===== src/rtl/rst_sequencer.sv =====
// Reset sequencer for multi-clock-generator designs.
// It synchronises the LOCKED inputs and holds all domains in reset until lock
// has been stable. It then releases the active-low domain resets one after
// another, and restarts the whole sequence on lock loss or a soft-reset request.
//
//   state     | meaning
//   WAIT_LOCK | all domains in reset, waiting for qualified lock
//   HOLD      | lock seen, counting HOLD_CYCLES before releasing channel 0
//   RELEASE   | releasing channels 1..N_CH-1, STAGE_GAP cycles apart
//   RUN       | all channels released, READY high
module rst_sequencer #(
  parameter int N_CH        = 4,
  parameter int N_LOCK      = 2,
  parameter int HOLD_CYCLES = 128,
  parameter int STAGE_GAP   = 16,
  parameter int SYNC_STAGES = 2,
  parameter int CNT_W       = 8
) (
  input  logic              i_clk,
  input  logic              i_rst,
  input  logic [N_LOCK-1:0] i_locked,
  input  logic              i_srst_req,
  output logic [N_CH-1:0]   o_rst_x,
  output logic              o_ready,
  output logic [CNT_W-1:0]  o_loss_cnt,
  output logic [1:0]        o_state
);

  localparam int HW = $clog2(HOLD_CYCLES);
  localparam int GW = $clog2(STAGE_GAP + 1);
  localparam int CW = $clog2(N_CH + 1);
  localparam logic [HW-1:0] HOLD_LAST = HW'(HOLD_CYCLES - 1);
  localparam logic [GW-1:0] GAP_LAST  = GW'(STAGE_GAP - 1);
  localparam logic [CW-1:0] CH_LAST   = CW'(N_CH - 1);

  typedef enum logic [1:0] {
    WAIT_LOCK = 2'd0,
    HOLD      = 2'd1,
    RELEASE   = 2'd2,
    RUN       = 2'd3
  } state_t;

  logic [N_LOCK-1:0] r_sync [SYNC_STAGES];
  logic              w_lock_s;

  state_t            r_state, w_nxt_state;
  logic [HW-1:0]     r_hold, w_nxt_hold;
  logic [GW-1:0]     r_gap, w_nxt_gap;
  logic [CW-1:0]     r_ch, w_nxt_ch;
  logic [N_CH-1:0]   r_rst_x, w_nxt_rst_x;
  logic              r_ready, w_nxt_ready;
  logic [CNT_W-1:0]  r_loss, w_nxt_loss, w_loss_inc;

  // LOCKED synchroniser chain; lock is qualified only when every bit agrees
  always_ff @(posedge i_clk or posedge i_rst) begin
    if (i_rst) begin
      for (int s = 0; s < SYNC_STAGES; s++) r_sync[s] <= '0;
    end else begin
      r_sync[0] <= i_locked;
      for (int s = 1; s < SYNC_STAGES; s++) r_sync[s] <= r_sync[s-1];
    end
  end

  assign w_lock_s   = &r_sync[SYNC_STAGES-1];
  assign w_loss_inc = (r_loss == {CNT_W{1'b1}}) ? r_loss : r_loss + 1'b1;

  // State, counters and registered outputs
  always_ff @(posedge i_clk or posedge i_rst) begin
    if (i_rst) begin
      r_state <= WAIT_LOCK;
      r_hold  <= '0;
      r_gap   <= '0;
      r_ch    <= '0;
      r_rst_x <= '0;
      r_ready <= 1'b0;
      r_loss  <= '0;
    end else begin
      r_state <= w_nxt_state;
      r_hold  <= w_nxt_hold;
      r_gap   <= w_nxt_gap;
      r_ch    <= w_nxt_ch;
      r_rst_x <= w_nxt_rst_x;
      r_ready <= w_nxt_ready;
      r_loss  <= w_nxt_loss;
    end
  end

  // Next-state logic; lock loss is checked before the soft-reset request
  always_comb begin
    w_nxt_state = r_state;
    w_nxt_hold  = r_hold;
    w_nxt_gap   = r_gap;
    w_nxt_ch    = r_ch;
    w_nxt_rst_x = r_rst_x;
    w_nxt_ready = r_ready;
    w_nxt_loss  = r_loss;
    case (r_state)
      WAIT_LOCK: begin
        w_nxt_rst_x = '0;
        w_nxt_ready = 1'b0;
        if (w_lock_s) begin
          w_nxt_state = HOLD;
          w_nxt_hold  = '0;
        end
      end
      HOLD: begin
        if (!w_lock_s) begin
          w_nxt_state = WAIT_LOCK;
          w_nxt_hold  = '0;
          w_nxt_gap   = '0;
          w_nxt_ch    = '0;
          w_nxt_rst_x = '0;
          w_nxt_ready = 1'b0;
        end else if (r_hold == HOLD_LAST) begin
          w_nxt_rst_x = N_CH'(1);
          w_nxt_hold  = '0;
          w_nxt_gap   = '0;
          if (N_CH == 1) begin
            w_nxt_state = RUN;
            w_nxt_ready = 1'b1;
          end else begin
            w_nxt_state = RELEASE;
            w_nxt_ch    = CW'(1);
          end
        end else begin
          w_nxt_hold = r_hold + 1'b1;
        end
      end
      RELEASE, RUN: begin
        if (!w_lock_s) begin
          w_nxt_state = WAIT_LOCK;
          w_nxt_hold  = '0;
          w_nxt_gap   = '0;
          w_nxt_ch    = '0;
          w_nxt_rst_x = '0;
          w_nxt_ready = 1'b0;
          w_nxt_loss  = w_loss_inc;
        end else if (i_srst_req) begin
          w_nxt_state = HOLD;
          w_nxt_hold  = '0;
          w_nxt_gap   = '0;
          w_nxt_ch    = '0;
          w_nxt_rst_x = '0;
          w_nxt_ready = 1'b0;
        end else if (r_state == RELEASE) begin
          if (r_gap == GAP_LAST) begin
            // channels release in order, so shifting in a one sets bit ch_idx
            w_nxt_rst_x = N_CH'({r_rst_x, 1'b1});
            w_nxt_gap   = '0;
            w_nxt_ch    = r_ch + 1'b1;
            if (r_ch == CH_LAST) begin
              w_nxt_state = RUN;
              w_nxt_ready = 1'b1;
            end
          end else begin
            w_nxt_gap = r_gap + 1'b1;
          end
        end
      end
      default: begin
        w_nxt_state = WAIT_LOCK;
        w_nxt_rst_x = '0;
        w_nxt_ready = 1'b0;
      end
    endcase
  end

  assign o_rst_x    = r_rst_x;
  assign o_ready    = r_ready;
  assign o_loss_cnt = r_loss;
  assign o_state    = r_state;

endmodule

===== config.mk =====
export PLATFORM = asap7
export DESIGN_NAME = rst_sequencer
export DESIGN_NICKNAME = d
export VERILOG_FILES = /design/src/rtl/rst_sequencer.sv
export SDC_FILE = /design/constraint.sdc
export NUM_CORES = 1
export LEC_CHECK = 0
export BUFFER_PORTS_ARGS = -buffer_cell BUFx2_ASAP7_75t_R
export CORE_MARGIN = 1
export CORE_UTILIZATION = 35
export CORNER = WC
export CTS_CLUSTER_SIZE = 10
export DETAILED_ROUTE_END_ITERATION = 6
export HOLD_SLACK_MARGIN = 8.0
export PLACE_DENSITY = 0.55
export SYNTH_ARGS = -nofsm -noshare
export SYNTH_HDL_FRONTEND = slang
export SYNTH_SLANG_ARGS = --single-unit

===== constraint.sdc =====
# times in ps, capacitances in fF
create_clock -name i_clk -period 985 [get_ports i_clk]
set_input_delay 98.5 -clock i_clk [delete_from_list [all_inputs] [get_ports i_clk]]
set_output_delay 98.5 -clock i_clk [all_outputs]
set_load 0.5 [all_outputs]

===== asap7_excerpts/config.mk =====
# From asap7/config.mk (excerpt)
# The design's config.mk overrides what is set with ?=.
export DONT_USE_CELLS          = *x1p*_ASAP7* *xp*_ASAP7*
export DONT_USE_CELLS          += SDF* ICG*
export PLACE_DENSITY ?= 0.60
export MIN_ROUTING_LAYER       ?= M2
export MIN_CLK_ROUTING_LAYER   ?= M4
export MAX_ROUTING_LAYER       ?= M7

===== asap7_excerpts/tech.lef =====
# From asap7/lef/asap7_tech_1x_201209.lef (excerpt)
LAYER M2
  TYPE ROUTING ;
  DIRECTION HORIZONTAL ;
  WIDTH 0.018 ;
  PITCH 0.045 0.036 ;
END M2
LAYER M3
  TYPE ROUTING ;
  DIRECTION VERTICAL ;
  PITCH 0.036 ;
  WIDTH 0.018 ;
END M3
LAYER M4
  TYPE ROUTING ;
  DIRECTION HORIZONTAL ;
  PITCH 0.048 ;
  WIDTH 0.024 ;
END M4
LAYER M5
  TYPE ROUTING ;
  DIRECTION VERTICAL ;
  PITCH 0.048 ;
  WIDTH 0.024 ;
END M5
LAYER M6
  TYPE ROUTING ;
  DIRECTION HORIZONTAL ;
  PITCH 0.064 ;
  WIDTH 0.032 ;
END M6
LAYER M7
  TYPE ROUTING ;
  DIRECTION VERTICAL ;
  PITCH 0.064 ;
  WIDTH 0.032 ;
  TYPE ROUTING ;
  DIRECTION VERTICAL ;
END M7
# From asap7/lef/asap7sc7p5t_28_R_1x_220121a.lef (excerpt)
SITE asap7sc7p5t
  CLASS CORE ;
  SIZE 0.054 BY 0.270 ;
END asap7sc7p5t

===== asap7_excerpts/setRC.tcl =====
# From asap7/setRC.tcl (excerpt)
# Resistance in kohm and capacitance in fF, per um of wire. Final timing uses extracted values instead.
set_layer_rc -layer M2 -resistance 4.62311E-02 -capacitance 1.84542E-01
set_layer_rc -layer M3 -resistance 3.63251E-02 -capacitance 1.53955E-01
set_layer_rc -layer M4 -resistance 2.03083E-02 -capacitance 1.89434E-01
set_layer_rc -layer M5 -resistance 1.93005E-02 -capacitance 1.71593E-01
set_layer_rc -layer M6 -resistance 1.18619E-02 -capacitance 1.76146E-01
set_layer_rc -layer M7 -resistance 1.25311E-02 -capacitance 1.47030E-01
set_wire_rc -signal -resistance 3.23151E-02 -capacitance 1.73323E-01
set_wire_rc -clock -resistance 5.13971E-02 -capacitance 1.44549E-01

===== asap7_excerpts/cells.lib =====
/* Parts of the Liberty data used for synthesis and timing (excerpt, values as in the source). It
   holds, for a selection of cell families, the type with the most instances after synthesis of run
   1. Some cells of the worst setup path after layout of run 1 are included. Some of that path's
   arcs have their delay table, in full. All files have the units and conditions of the first.
   Everything else is left out. */
/* asap7/lib/NLDM/asap7sc7p5t_AO_RVT_SS_nldm_211120.lib.gz */
library (asap7sc7p5t_AO_RVT_SS_nldm_211120) {
  delay_model : table_lookup;
  capacitive_load_unit (1,ff);
  leakage_power_unit : "1pW";
  time_unit : "1ps";
  voltage_unit : "1V";
  nom_temperature : 100;
  nom_voltage : 0.63;
  operating_conditions (PVT_0P63V_100C) {
    process : 1;
    temperature : 100;
    voltage : 0.63;
  }
  cell (AO21x1_ASAP7_75t_R) {
    area : 0.08748;
    leakage_power () {
      value : 1595.57;
    }
    pin (Y) {
      direction : output;
      function : "(A1 * A2) + (B)";
      max_capacitance : 46.08;
    }
    pin (A1) {
      direction : input;
      capacitance : 0.514506;
      rise_capacitance : 0.514506;
      fall_capacitance : 0.50706;
    }
    pin (A2) {
      direction : input;
      capacitance : 0.528252;
      rise_capacitance : 0.528014;
      fall_capacitance : 0.528252;
    }
    pin (B) {
      direction : input;
      capacitance : 0.529141;
      rise_capacitance : 0.525341;
      fall_capacitance : 0.529141;
    }
  }
}
/* asap7/lib/NLDM/asap7sc7p5t_INVBUF_RVT_SS_nldm_220122.lib.gz */
library (asap7sc7p5t_INVBUF_RVT_SS_nldm_211120) {
  lu_table_template (delay_template_7x7_x1) {
    variable_1 : input_net_transition;
    variable_2 : total_output_net_capacitance;
  }
  cell (INVx1_ASAP7_75t_R) {
    area : 0.04374;
    leakage_power () {
      value : 707.158;
    }
    pin (Y) {
      direction : output;
      function : "!A";
      max_capacitance : 46.08;
    }
    pin (A) {
      direction : input;
      capacitance : 0.578766;
      rise_capacitance : 0.578766;
      fall_capacitance : 0.578112;
    }
  }
  cell (INVx2_ASAP7_75t_R) {
    area : 0.05832;
    pin (Y) {
      direction : output;
      function : "!A";
      max_capacitance : 92.16;
      timing () {
        related_pin : "A";
        timing_sense : negative_unate;
        timing_type : combinational;
        cell_rise (delay_template_7x7_x1) {
          index_1 ("5, 10, 20, 40, 80, 160, 320");
          index_2 ("1.44, 2.88, 5.76, 11.52, 23.04, 46.08, 92.16");
          values ( \
            "9.24584, 13.9292, 23.2217, 41.7422, 78.5059, 152.194, 299.513", \
            "10.9434, 15.7006, 24.985, 43.476, 80.2601, 153.899, 301.223", \
            "14.43, 19.3887, 28.6687, 47.0249, 83.9176, 157.628, 304.745", \
            "19.1038, 26.0429, 36.1645, 54.5015, 91.3986, 164.954, 312.827", \
            "25.2373, 34.8508, 49.1032, 69.9361, 106.631, 179.957, 326.987", \
            "33.0349, 46.119, 65.9546, 95.3076, 137.415, 210.504, 357.275", \
            "42.7588, 60.8245, 88.3944, 128.872, 187.182, 271.311, 419" \
          );
        }
      }
    }
    pin (A) {
      direction : input;
      capacitance : 1.10936;
      rise_capacitance : 1.10936;
      fall_capacitance : 1.10765;
    }
  }
}
/* asap7/lib/NLDM/asap7sc7p5t_OA_RVT_SS_nldm_211120.lib.gz */
library (asap7sc7p5t_OA_RVT_SS_nldm_211120) {
  lu_table_template (delay_template_7x7_x1) {
    variable_1 : input_net_transition;
    variable_2 : total_output_net_capacitance;
  }
  cell (OA21x2_ASAP7_75t_R) {
    area : 0.10206;
    leakage_power () {
      value : 2495.68;
    }
    pin (Y) {
      direction : output;
      function : "(A1 * B) + (A2 * B)";
      max_capacitance : 92.16;
    }
    pin (A1) {
      direction : input;
      capacitance : 0.513005;
      rise_capacitance : 0.508331;
      fall_capacitance : 0.513005;
    }
    pin (A2) {
      direction : input;
      capacitance : 0.542924;
      rise_capacitance : 0.542924;
      fall_capacitance : 0.542145;
    }
    pin (B) {
      direction : input;
      capacitance : 0.531608;
      rise_capacitance : 0.531608;
      fall_capacitance : 0.525547;
    }
  }
  cell (OAI21x1_ASAP7_75t_R) {
    area : 0.11664;
    pin (Y) {
      direction : output;
      function : "(!A1 * !A2) + (!B)";
      max_capacitance : 46.08;
      timing () {
        related_pin : "A2";
        timing_sense : negative_unate;
        timing_type : combinational;
        cell_rise (delay_template_7x7_x1) {
          index_1 ("5, 10, 20, 40, 80, 160, 320");
          index_2 ("0.72, 1.44, 2.88, 5.76, 11.52, 23.04, 46.08");
          values ( \
            "15.0176, 19.6374, 28.8024, 47.0691, 83.5024, 156.346, 302.021", \
            "16.3733, 20.9956, 30.1969, 48.4706, 84.9119, 157.78, 303.42", \
            "18.913, 23.5581, 32.7193, 51.0865, 87.5827, 160.341, 305.983", \
            "23.016, 28.2691, 37.8724, 56.1437, 92.663, 165.4, 311.097", \
            "28.5238, 35.1494, 46.5346, 66.335, 102.907, 175.657, 321.127", \
            "35.9965, 44.2445, 58.6975, 82.664, 122.738, 195.824, 341.827", \
            "45.8572, 56.72, 75.1071, 105.351, 154.094, 237.068, 381.341" \
          );
        }
      }
    }
    pin (A1) {
      direction : input;
      capacitance : 1.02824;
      rise_capacitance : 1.02824;
      fall_capacitance : 1.01848;
    }
    pin (A2) {
      direction : input;
      capacitance : 0.874367;
      rise_capacitance : 0.874367;
      fall_capacitance : 0.872499;
    }
    pin (B) {
      direction : input;
      capacitance : 1.16756;
      rise_capacitance : 1.16664;
      fall_capacitance : 1.16756;
    }
  }
}
/* asap7/lib/NLDM/asap7sc7p5t_SEQ_RVT_SS_nldm_220123.lib */
library (asap7sc7p5t_SEQ_RVT_SS_nldm_220123) {
  cell (DFFASRHQNx1_ASAP7_75t_R) {
    area : 0.37908;
    leakage_power () {
      value : 4004.39;
    }
    pin (QN) {
      direction : output;
      function : "IQN";
      max_capacitance : 46.08;
    }
    pin (CLK) {
      direction : input;
      capacitance : 0.433982;
      rise_capacitance : 0.433982;
      fall_capacitance : 0.433396;
    }
    pin (D) {
      direction : input;
      capacitance : 0.527811;
      rise_capacitance : 0.527811;
      fall_capacitance : 0.521693;
    }
    pin (RESETN) {
      direction : input;
      capacitance : 0.704025;
      rise_capacitance : 0.704025;
      fall_capacitance : 0.701066;
    }
    pin (SETN) {
      direction : input;
      capacitance : 1.02641;
      rise_capacitance : 1.02641;
      fall_capacitance : 1.0259;
    }
    ff (IQN,IQNN) {
      clear : "!SETN";
      clocked_on : "CLK";
      next_state : "!D";
      preset : "!RESETN";
    }
  }
}
/* asap7/lib/NLDM/asap7sc7p5t_SIMPLE_RVT_SS_nldm_211120.lib.gz */
library (asap7sc7p5t_SIMPLE_RVT_SS_nldm_211120) {
  cell (NAND2x1_ASAP7_75t_R) {
    area : 0.08748;
    leakage_power () {
      value : 1019.9;
    }
    pin (Y) {
      direction : output;
      function : "(!A) + (!B)";
      max_capacitance : 46.08;
    }
    pin (A) {
      direction : input;
      capacitance : 0.924899;
      rise_capacitance : 0.924899;
      fall_capacitance : 0.89242;
    }
    pin (B) {
      direction : input;
      capacitance : 0.924444;
      rise_capacitance : 0.924352;
      fall_capacitance : 0.924444;
    }
  }
}

* Word-level counts from Yosys, hierarchy flattened
Index checks and enable logic that the tools add are counted.
** Cells by class
- Add/sub/neg operators :: 4
- Equality and inequality tests :: 14
- Muxes and demuxes :: 43
- Bitwise logic cells :: 2
- Reductions and logical operators :: 11
** Operator list (number)
- 2-to-1 mux 7 bit :: 5
- 2-to-1 mux 5 bit :: 6
- 2-to-1 mux 4 bit :: 6
- one-hot mux 7 bit (3 select lines) :: 1
- 2-to-1 mux 3 bit :: 6
- 2-to-1 mux 2 bit :: 8
- != test 4 bit, second input constant :: 3
- one-hot mux 4 bit (3 select lines) :: 1
- one-hot mux 5 bit (2 select lines) :: 1
- AND reduction 3 bit :: 3
- adder 8 x 1 -> 8 bit, second input constant :: 1
- == test 8 bit, second input constant :: 1
- AND reduction 4 bit :: 2
- adder 7 x 1 -> 7 bit, second input constant :: 1
- == test 7 bit, second input constant :: 1
- 2-to-1 mux 1 bit :: 6
- != test 3 bit, second input constant :: 2
- one-hot mux 2 bit (3 select lines) :: 1
- one-hot mux 3 bit (2 select lines) :: 1
- adder 5 x 1 -> 5 bit, second input constant :: 1
- == test 5 x 4 -> 1 bit, second input constant :: 1
- AND reduction 5 bit :: 1
- == test 2 bit, second input constant :: 2
- != test 2 bit, second input constant :: 2
- 9 further kinds :: 11
** Word-level totals
- Register bits :: 34
- Bits of input ports :: 5

* Longest topological paths before layout
Gate-level depths: netlist of run 1.
- Depth after elaboration :: 7
- Mapped depth :: 6
- Depth with buffers taken out :: 5

* Least setup slack after synthesis of run 1
No wires, ideal clock.
- Path type :: flip-flop to flip-flop
- Start point :: register r_hold[0]
- End point :: register r_ch[1]
- Arrival time :: 417.5 ps
- Required time :: 951.2 ps
- Slack :: 533.6 ps
- Stages on the path, launching flop included :: 6
- Period minus slack after synthesis :: 451.4 ps
- Cell sequence :: DFFASRHQNx1 -> OR5x1 -> OR3x1 -> AOI22x1 -> AND5x1 -> AO21x2
** On the way
- Cells in the longest elaborated chain, start to end :: 3
** RTL lines
- start: declaration :: RTL line 47 : logic [HW-1:0] r_hold, w_nxt_hold;
- start signal: assignment :: RTL line 79 : r_hold <= w_nxt_hold;
- == test 7 bit :: RTL line 114 : end else if (r_hold == HOLD_LAST) begin
- != test 3 bit (no line)
- AND reduction 4 bit (no line)
- end signal: assignment :: RTL line 81 : r_ch <= w_nxt_ch;
- end: declaration :: RTL line 49 : logic [CW-1:0] r_ch, w_nxt_ch;
No other way between the ends.
A chain may end at the register's enable or synchronous reset.

* Final worst setup path of run 1
- Start point :: register r_state[1], in the netlist o_state[1]
- End point :: register r_ch[2]
** On the way
- Cells in the longest elaborated chain, start to end :: 4
- Elaborated cells on any way between the ends :: 10
** RTL lines
- start: declaration :: RTL line 46 : state_t r_state, w_nxt_state;
- start signal: assignment :: RTL line 78 : r_state <= w_nxt_state;
- == test 2 bit (on tied branches) :: RTL line 97, 145
- OR reduction 2 bit :: RTL line 97 : case (r_state)
- != test 4 bit (no line) or nonzero test 2 bit (tied branches)
- AND reduction 4 bit (no line)
Parallel ways exist; a longest one is shown, timed or not.

* The excerpt's cells in the synthesized netlist of run 1
** Instances and area
- DFFASRHQNx1 :: number 34, area 12.889 um^2
- INVx1 :: number 22, area 0.962 um^2
- OA21x2 :: number 15, area 1.531 um^2
- AO21x1 :: number 15, area 1.312 um^2
- OAI21x1 :: number 11, area 1.283 um^2
- NAND2x1 :: number 7, area 0.612 um^2
- INVx2 :: number 2, area 0.117 um^2
- types not in the excerpt (25) :: number 59, area 6.474 um^2
- all cells :: number 165, area 25.180 um^2

* Cell delays on the worst setup path of the routed design of run 1
Extracted parasitics: loads include the wires, and delays are computed at the effective capacitance, not at the whole load.
** Start of the path
- Path type :: flip-flop to flip-flop
- Clock arrival at the launching flip-flop :: 75.7 ps
** Arcs
- DFFASRHQNx1 :: arc CLK to QN, edges rise to fall, wire delay to the input 0.0 ps, slew at the input 48.2 ps, load 6.45 fF, arc delay 142.9 ps, output arrival 218.6 ps
- INVx2 :: arc A to Y, edges fall to rise, wire delay to the input 0.5 ps, slew at the input 95.6 ps, load 2.83 fF, arc delay 36.6 ps, output arrival 255.7 ps
- AND3x1 :: arc A to Y, edges rise to rise, wire delay to the input 0.1 ps, slew at the input 45.1 ps, load 10.16 fF, arc delay 106.1 ps, output arrival 361.9 ps
- AOI22x1 :: arc B1 to Y, edges rise to fall, wire delay to the input 1.0 ps, slew at the input 157.8 ps, load 5.90 fF, arc delay 71.0 ps, output arrival 434.0 ps
- OA211x2 :: arc B to Y, edges fall to fall, wire delay to the input 0.6 ps, slew at the input 88.9 ps, load 0.95 fF, arc delay 80.6 ps, output arrival 515.2 ps
- OAI21x1 :: arc A2 to Y, edges fall to rise, wire delay to the input 0.1 ps, slew at the input 22.0 ps, load 0.56 fF, arc delay 18.3 ps, output arrival 533.5 ps
** End of the path
- Arrival time :: 533.6 ps
- Required time :: 1038.2 ps
- Slack :: 504.7 ps

==> results_dict.tcl, run 1 <==
set metrics [dict create \
    root_buffer "BUFx2" \
    cts_max_path_buffers 2 \
    multi_input_area_sq_um 10.86 \
    slowest_delay_ps 143 \
    seqCellArea_sq_um 12.89 \
    cts_setup_buffers 0 \
    hold_path.class "input port to flop" \
    cts_buffers 5 \
    cts_hold_buf 0 \
    synth_common_cells "DFFASRHQNx1 (34), INVx1 (22), AO21x1 (15), OA21x2 (15), OAI21x1 (11)" \
    cap_viol_max_count 0 \
    synth_xor_area_share_pct 3.301 \
    ant_nets 0 \
    synthSimpleGateAreaFrac_pct 18.24 \
    ctsHtreeMaxLevel 2 \
    antenna_cells 0 \
    synth_comb_area_leader "compound AO/OA/AOI/OAI gates" \
    outcome "complete, no violations" \
    grt_max_degree 35 \
    cp_max_fo 15 \
    worstPathCellList "INVx2, AND3x1, AOI22x1, OA211x2, OAI21x1" \
    core_sq_um 70.51 \
    tns_ps 0 \
    synth_top_area_share_pct 51.19 \
    yosys.area.top_type "DFFASRHQNx1" \
    grt_remaining_overflow 0 \
    grt_pass1_vias 1448 \
    finClkSkew_ps 8.312 \
    vdd_drop_max_mv 0.5911 \
    setup_viol 0 \
    clkTransAtPathRegs_ps 48 \
    arrival_ps 534 \
    initialDrtViolationCount 32 \
    grt_usage_pct 4.710 \
    powerDensity_nw_per_um2 2038 \
    drt-wirelength-per-cell_um 1.434 \
    synth_compound_area_share_pct 21.60 \
    worst_slack_ps 504.7 \
    synth_area_leaders "DFFASRHQNx1 (51%), OA21x2 (6.1%), AO21x1 (5.2%)" \
    io_buffers 19 \
    criticalPathCategory "flop to flop" \
    finalWirelength_um 403 \
    place_area_sq_um 29.52 \
    synth_seq_cells 34 \
    endpoint_kind "flop" \
    post_drt_via_cell_ratio 5.883 \
    start_util_pct 35.71 \
    die_h_um 10.48 \
    fmax_mhz 2082 \
    synth_ff_type "DFFASRHQNx1" \
    yosysMostFrequentCell "DFFASRHQNx1" \
    rows 31 \
    insertion_delay_ps 76 \
    start_kind "flop" \
    synthAdderAreaFrac_pct 0 \
    synth_area_sq_um 25.18 \
    synth_area_per_cell_sq_um 0.1526 \
    crit_slowest_cell "DFFASRHQNx1" \
    clock-sinks 34 \
    die-area_sq_um 109.9 \
    dpl.hpwl_um 289.9 \
    drive_gt1_share_pct 28.77 \
    rsz0062_at_grt "no" \
    drc 0 \
    finalMaxSlewViolations 0 \
    p_leak_nw 288.8 \
    grt_pass1_wl_um 671 \
    post_cts_resized 0 \
    post-place-ws_ps 506.2 \
    cts_tree "built" \
    num_vias 1653 \
    worst_slew_pin_slew_ps 225.7 \
    fill_cells 374 \
    yosys_warnings 1 \
    dr.pass1.iters 4 \
    final_net_count 225 \
    io-pin-count 20 \
    fp.dieW_um 10.48 \
    synth_cells 165 \
    worstPathRequired_ps 1038 \
    place.gp.congestion 0.5244 \
    async_flop_share_pct 100.0 \
    maxSlewHeadroom_pct 29.46 \
    post-route-min-period_ps 480.3 \
    finalHoldViolCount 0 \
    min_period_over_period_pct 48.77 \
    area_growth_pct 19.40 \
    synthDistinctLibCells 32 \
    synth_seq_area_share_pct 51.19 \
    final_area_sq_um 30.06 \
]
[path summary, 6_finish.rpt]
check / start / slack, ps / depth (start not counted) / end
setup reg to reg: o_state[1]$_DFFE_PP0P_ / 505 / 5 / r_ch[2]$_DFFE_PP0P_
max in group asynchronous: i_rst / 859 / 2 / o_loss_cnt[5]$_DFFE_PP0P_
min in group asynchronous: i_rst / 73 / 2 / o_state[0]$_DFFE_PP0P_
hold reg to reg: r_sync[2]$_DFF_PP0_ / 67 / 1 / r_sync[0]$_DFF_PP0_
setup / recovery: o_state[1]$_DFFE_PP0P_ / 505 / 5 / r_ch[2]$_DFFE_PP0P_
hold / removal: i_locked[1] / 17 / 1 / r_sync[3]$_DFF_PP0_
[cell families after synthesis]
group | Yosys count
AO/OA/AOI/OAI | 51
AND/OR/NAND/NOR | 46
flip-flops | 34
buffers and inverters | 28
XOR/XNOR | 5
other | 1
[layout by cell type (no fill, tap or decap), types with 2 or more instances in the layout]
cell type / instances
AO221x1: 2
OR4x1: 3
AO21x1: 15
BUFx2: 24
OR3x1: 7
AND3x1: 5
OA211x2: 2
DFFASRHQNx1: 34
XNOR2x1: 2
INVx1: 21
XNOR2x2: 3
NAND2x1: 7
INVx2: 3
OA21x2: 15
AO21x2: 2
OR5x1: 3
NOR2x1: 6
OR4x2: 2
TIEHIx1: 34
OAI21x1: 11
OR2x2: 3
AND2x2: 5
[flip-flops by register name (all words and copies together), names as in the netlist]
| register | cells |
|---|---|
| o_loss_cnt | 8 |
| r_hold | 7 |
| r_gap | 5 |
| o_rst_x | 4 |
| r_sync | 4 |
| r_ch | 3 |
| o_state | 2 |
| o_ready | 1 |
[area by class of cell]
cell class	instances	area share, %
tap	62	6.014
clock buffer	6	1.794
multi-input combinational	102	36.13
inverter	24	3.637
sequential	34	42.87
tie	34	4.947
timing repair buffer	19	4.607
[through the flow]
stage,hold WS [ps],std cells,utilization [%],power [mW]
after floorplan,67.23,198,-,0.04202
after global placement,67.54,275,41.87,0.04539
after detailed placement,67.64,275,41.87,0.04552
after CTS,14.27,281,42.64,0.06182
after global routing,10.54,281,42.64,0.06410
final,16.71,281,42.64,0.06128
[power by group]
group / leakage [nW] / switching [mW] / internal, mW
logic: 214 / 0.00648 / 0.00751
registers: 66.8 / 0.00492 / 0.0256
clock network: 8.02 / 0.00977 / 0.00673
total: 289 / 0.0212 / 0.0398
[critical path, delay by kind of cell (launching register included)]
kind / cells / cell delay (ps)
AND/OR/NAND/NOR: 1 / 106
buffers and inverters: 1 / 37
AO/OA/AOI/OAI: 3 / 170
flip-flops: 1 / 143
[metal layers]
| layer | GRT usage (%) | vias up | routed length [um] |
|---|---|---|---|
| M1 | - | 633 | - |
| M3 | 8.859 | 74 | 195 |
| M2 | 11.08 | 932 | 168 |
| M7 | 0 | - | 0 |
| M6 | 0 | 0 | 0 |
| M5 | 1.185 | 0 | 9 |
| M4 | 2.021 | 14 | 30 |
(Power assumes the default switching activity.)
==> run 2, diff against run 1 <==
==> constraint.sdc (replaced) <==
# times in ps, capacitances in fF
create_clock -name i_clk -period 470 [get_ports i_clk]
set_input_delay 47 -clock i_clk [delete_from_list [all_inputs] [get_ports i_clk]]
set_output_delay 47 -clock i_clk [all_outputs]
set_load 0.5 [all_outputs]
==> run 2 against run 1 <==
Via count grew 6.5%. Non-clock buffer count is 20 higher. Cell count grew 7.5%. Utilization grew 2.0 points. Total power rose by 120%. Register-to-register slack worse by 480 ps. Clock skew shrank 1.1 ps. Hold slack gained 0.056 ps. First-iteration DRC count rose by 100%. Clock power increased by 94%. Critical path type unchanged. Largest cell class unchanged.
==> results_dict.tcl, run 2 (synthesized netlist as in run 1, its figures left out) <==
set metrics [dict create \
    outcome "complete, no violations" \
    dpl.hpwl_um 315.8 \
    p_leak_nw 313.4 \
    worstPathRequired_ps 518 \
    num_vias 1761 \
    layout_commonest_cell "BUFx2" \
    grt_usage_pct 5.086 \
    worst_slack_ps 29.07 \
    root_buffer "BUFx2" \
    post_drt_via_cell_ratio 5.831 \
    finClkSkew_ps 7.251 \
    grt_remaining_overflow 0 \
    rsz0062_at_grt "no" \
    initialDrtViolationCount 65 \
    die_h_um 10.48 \
    grt_max_degree 35 \
    fmax_mhz 2268 \
    fin_util_pct 44.67 \
    dp_cells 291 \
    post_cts_resized 0 \
    finalHoldViolCount 0 \
    antenna_cells 0 \
    post-route-min-period_ps 440.9 \
    cts_hold_buf 4 \
    criticalPathCategory "flop to flop" \
    vdd_drop_max_mv 1.079 \
    wl_m3_um 214 \
    crit_slowest_cell "DFFASRHQNx1" \
    cts_setup_buffers 0 \
    hold_path.class "input port to flop" \
    tns_ps 0 \
    ctsHtreeMaxLevel 2 \
    cts_max_path_buffers 2 \
    area_growth_pct 25.07 \
    post-place-ws_ps 36.82 \
    insertion_delay_ps 75 \
    largest_register_ffs 8 \
    drt-wirelength-per-cell_um 1.437 \
    m2Wirelength_um 181 \
    start_util_pct 35.71 \
    ant_nets 0 \
    final_area_sq_um 31.49 \
    fin_cells 302 \
    min_period_over_period_pct 93.81 \
    grt_pass1_vias 1607 \
    cts_tree "built" \
    start_kind "flop" \
    hp-start "i_locked[1]" \
    holdWs_ps 16.76 \
    slowest_delay_ps 113 \
    arrival_ps 489 \
    io-pin-count 20 \
    drive_gt1_share_pct 35.00 \
    finalMaxSlewViolations 0 \
    core_sq_um 70.51 \
    r2r_cells 5 \
    highest_layer "M5" \
    p_total_mw 0.1324 \
    clkTransAtPathRegs_ps 46 \
    rr_startpoint "r_gap[2]$_DFFE_PP0P_" \
    drc 0 \
    grt_pass1_wl_um 726 \
    powerDensity_nw_per_um2 4205 \
    cap_viol_max_count 0 \
    endpoint_kind "flop" \
    place_area_sq_um 30.69 \
    die-area_sq_um 109.9 \
    fp.dieW_um 10.48 \
    hold_path_end "r_sync[3]$_DFF_PP0_" \
    clock-sinks 34 \
    io_buffers 19 \
    worst_slew_pin_slew_ps 227.8 \
    reg2reg_slack_ps 29 \
    final_cell_mix "BUFx2 (46), DFFASRHQNx1 (34), TIEHIx1 (34)" \
    final_net_count 245 \
    place.gp.congestion 0.5391 \
    setup_viol 0 \
    cp_max_fo 9 \
    cts_buffers 5 \
    dr.pass1.iters 3 \
    worstPathCellList "OR3x1, OR4x1, AOI22x1, AND5x1, AO21x2" \
    finalWirelength_um 434 \
    r2r-end "r_ch[1]$_DFFE_PP0P_" \
    hold_depth 3 \
    maxSlewHeadroom_pct 28.82 \
    rows 31 \
    m4WireLength_um 25 \
]
==> run 2: area by class of cell <==
class	instances	area [sq um]
tap	62	1.808
timing repair buffer	39	2.843
multi-input combinational	102	10.86
sequential	34	12.89
tie	34	1.487
clock buffer	7	0.5103
inverter	24	1.094
fill	375	39.02
==> run 2: power breakdown <==
group	leakage [nW]	switching (mW)	total [mW]	internal, mW
clock	6.60	0.0203	0.0320	0.0117
combinational	240	0.0215	0.0427	0.0210
sequential	66.8	0.00402	0.0577	0.0536
==> run 2: critical path, delay by kind of cell, from the launching register on <==
kind / cells / cell delay (ps)
compound gates: 2 / 87
simple gates: 3 / 214
flops: 1 / 113
==> run 2: worst max-delay path by stage <==
stage / start / to / slack, ps / cells past startpoint
after global placement: r_gap[2]$_DFFE_PP0P_ / r_ch[1]$_DFFE_PP0P_ / 41 / 5
after global routing: r_gap[2]$_DFFE_PP0P_ / r_ch[1]$_DFFE_PP0P_ / 16 / 5
after detailed placement: r_gap[2]$_DFFE_PP0P_ / r_ch[1]$_DFFE_PP0P_ / 37 / 5
after floorplan: r_hold[0]$_DFFE_PP0P_ / r_ch[1]$_DFFE_PP0P_ / 19 / 5
final: r_gap[2]$_DFFE_PP0P_ / r_ch[1]$_DFFE_PP0P_ / 29 / 5
after CTS: r_gap[2]$_DFFE_PP0P_ / r_ch[1]$_DFFE_PP0P_ / 28 / 5
==> run 2: layer usage <==
layer  vias to the layer above  global-route usage (%)
M7                           -                       0
M6                           0                       0
M5                           0                   1.453
M4                          16                   2.094
M3                          59                   9.992
M2                        1012                   11.38
M1                         674                       -
==> run 3, diff against run 2 <==
--- a/config.mk
+++ b/config.mk
@@ -13,6 +13,7 @@
 export DETAILED_ROUTE_END_ITERATION = 6
 export HOLD_SLACK_MARGIN = 8.0
 export PLACE_DENSITY = 0.55
+export RECOVER_POWER = 50
 export SYNTH_ARGS = -nofsm -noshare
 export SYNTH_HDL_FRONTEND = slang
 export SYNTH_SLANG_ARGS = --single-unit
==> run 3 against run 2 <==
The run now ends with max-slew violations unresolved. Critical path type unchanged. Sequential share of layout area about the same. Total power barely moved. Register-to-register slack about the same. Combinational power barely moved. Clock-buffer cell count unchanged. Non-clock buffer count unchanged. Global-route usage stayed put. Die area stayed put. Worst setup slack stayed put. Largest power group unchanged. First-iteration DRC count did not move. Routed wire length unchanged.
==> results_dict.tcl, run 3 (synthesized netlist as in run 1, its figures left out) <==
set metrics [dict create \
    grt_usage_pct 5.086 \
    worst_slew_pin_slew_ps 448.3 \
    cap_viol_max_count 0 \
    worstPathCellList "OR3x1, OR4x1, AOI22x1, AND5x1, AO21x2" \
    arrival_ps 489 \
    finalMaxSlewViolations 35 \
    insertion_delay_ps 75 \
    path_buf_inv 0 \
    critPathTopFamily "simple AND/OR/NAND/NOR gates" \
    dpl.hpwl_um 315.8 \
    m2Wirelength_um 181 \
    cts_max_path_buffers 2 \
    cts_buffers 5 \
    finClkSkew_ps 7.251 \
    place.gp.congestion 0.5391 \
    dr.pass1.iters 3 \
    num_vias 1761 \
    tns_ps 0 \
    rows 31 \
    core_sq_um 70.51 \
    final_cell_mix "BUFx2 (46), DFFASRHQNx1 (34), TIEHIx1 (34)" \
    min_period_over_period_pct 93.81 \
    grt_pass1_wl_um 726 \
    endpoint_kind "flop" \
    maxSlewHeadroom_pct -40.09 \
    die-area_sq_um 109.9 \
    hold_path.class "input port to flop" \
    fin_util_pct 44.64 \
    powerDensity_nw_per_um2 4207 \
    start_kind "flop" \
    ant_nets 0 \
    cts_setup_buffers 0 \
    clock-sinks 34 \
    finalWirelength_um 434 \
    final_net_count 245 \
    cts_hold_buf 4 \
    criticalPathCategory "flop to flop" \
    vdd_drop_max_mv 1.079 \
    p_leak_nw 313.0 \
    io_buffers 19 \
    worstPathRequired_ps 518 \
    drive_gt1_share_pct 34.58 \
    post_drt_via_cell_ratio 5.831 \
    rsz0062_at_grt "no" \
    finalHoldViolCount 0 \
    cp_max_fo 9 \
    setup_viol 0 \
    clkTransAtPathRegs_ps 46 \
    crit_slowest_cell "DFFASRHQNx1" \
    cts_tree "built" \
    largest_register_ffs 8 \
    wl_m3_um 214 \
    violations "max-slew violations" \
    slowest_delay_ps 113 \
    die_h_um 10.48 \
    fp.dieW_um 10.48 \
    outcome "finished with violations" \
    drc 0 \
    area_growth_pct 25.01 \
    grt_pass1_vias 1607 \
    drt-wirelength-per-cell_um 1.437 \
    start_util_pct 35.71 \
    grt_max_degree 35 \
    m4WireLength_um 25 \
    initialDrtViolationCount 65 \
    fmax_mhz 2268 \
    layout_commonest_cell "BUFx2" \
    root_buffer "BUFx2" \
    grt_remaining_overflow 0 \
    post_cts_resized 0 \
    antenna_cells 0 \
    io-pin-count 20 \
    ctsHtreeMaxLevel 2 \
    post-route-min-period_ps 440.9 \
]
## run 3: cell count changes in the layout (fill, tap and decap cells not counted)
cell,before,now
INVx1,21,22
INVx2,3,2
## run 3: worst paths after layout
path / slack, ps / from / endpoint / cells after the start
worst max-delay path: 29 / r_gap[2]$_DFFE_PP0P_ / r_ch[1]$_DFFE_PP0P_ / 5
worst min-delay path: 17 / i_locked[1] / r_sync[3]$_DFF_PP0_ / 3
worst max register to register: 29 / r_gap[2]$_DFFE_PP0P_ / r_ch[1]$_DFFE_PP0P_ / 5
worst min register to register: 67 / r_sync[2]$_DFF_PP0_ / r_sync[0]$_DFF_PP0_ / 1
max in group asynchronous: 299 / i_rst / r_sync[2]$_DFF_PP0_ / 2
min in group asynchronous: 91 / i_rst / r_gap[1]$_DFFE_PP0P_ / 2
## run 3: report_power, final
group,internal [mW],total (mW),switching (mW)
combinational,0.0209,0.0427,0.0215
clock,0.0117,0.0320,0.0203
sequential,0.0536,0.0577,0.00402
total,0.0863,0.132,0.0458
## run 3: layer usage
layer  global-route usage, %  part of all wire, %  vias to the layer above
M1                         -                    -                      674
M2                     11.38                   42                     1012
M3                     9.992                   49                       59
M4                     2.094                  5.8                       16
M5                     1.453                  2.8                        0
M6                         0                    0                        0
M7                         0                    0                        -
## run 3: layout make-up
class / count / area, sq um
Inverter: 24 / 1.079
Fill cell: 373 / 39.03
Multi-Input combinational cell: 102 / 10.86
Tie cell: 34 / 1.487
Sequential cell: 34 / 12.89
Clock buffer: 7 / 0.5103
Timing Repair Buffer: 39 / 2.843
Tap cell: 62 / 1.808
## run 3: worst reg2reg max path, delay by kind of cell, from the launching register on
| kind | cells | stage delay (ps) |
|---|---|---|
| flops | 1 | 113 |
| compound gates | 2 | 87 |
| simple gates | 3 | 215 |
## run 3: metrics by stage
step | power [mW] | instances | worst slack [ps] | hold WS, ps | area (sq um)
6_report | 0.1324 | 302 | 29.07 | 16.76 | 31.48
5_1_grt | 0.1390 | 302 | 16.20 | 10.15 | 31.48
4_1_cts | 0.1340 | 302 | 27.97 | 14.36 | 31.49
3_5_place_dp | 0.1016 | 291 | 36.82 | 53.88 | 30.69
3_3_place_gp | 0.1015 | 291 | 41.19 | 53.69 | 30.69
2_1_floorplan | 0.08777 | 198 | 18.63 | 28.14 | 26.62
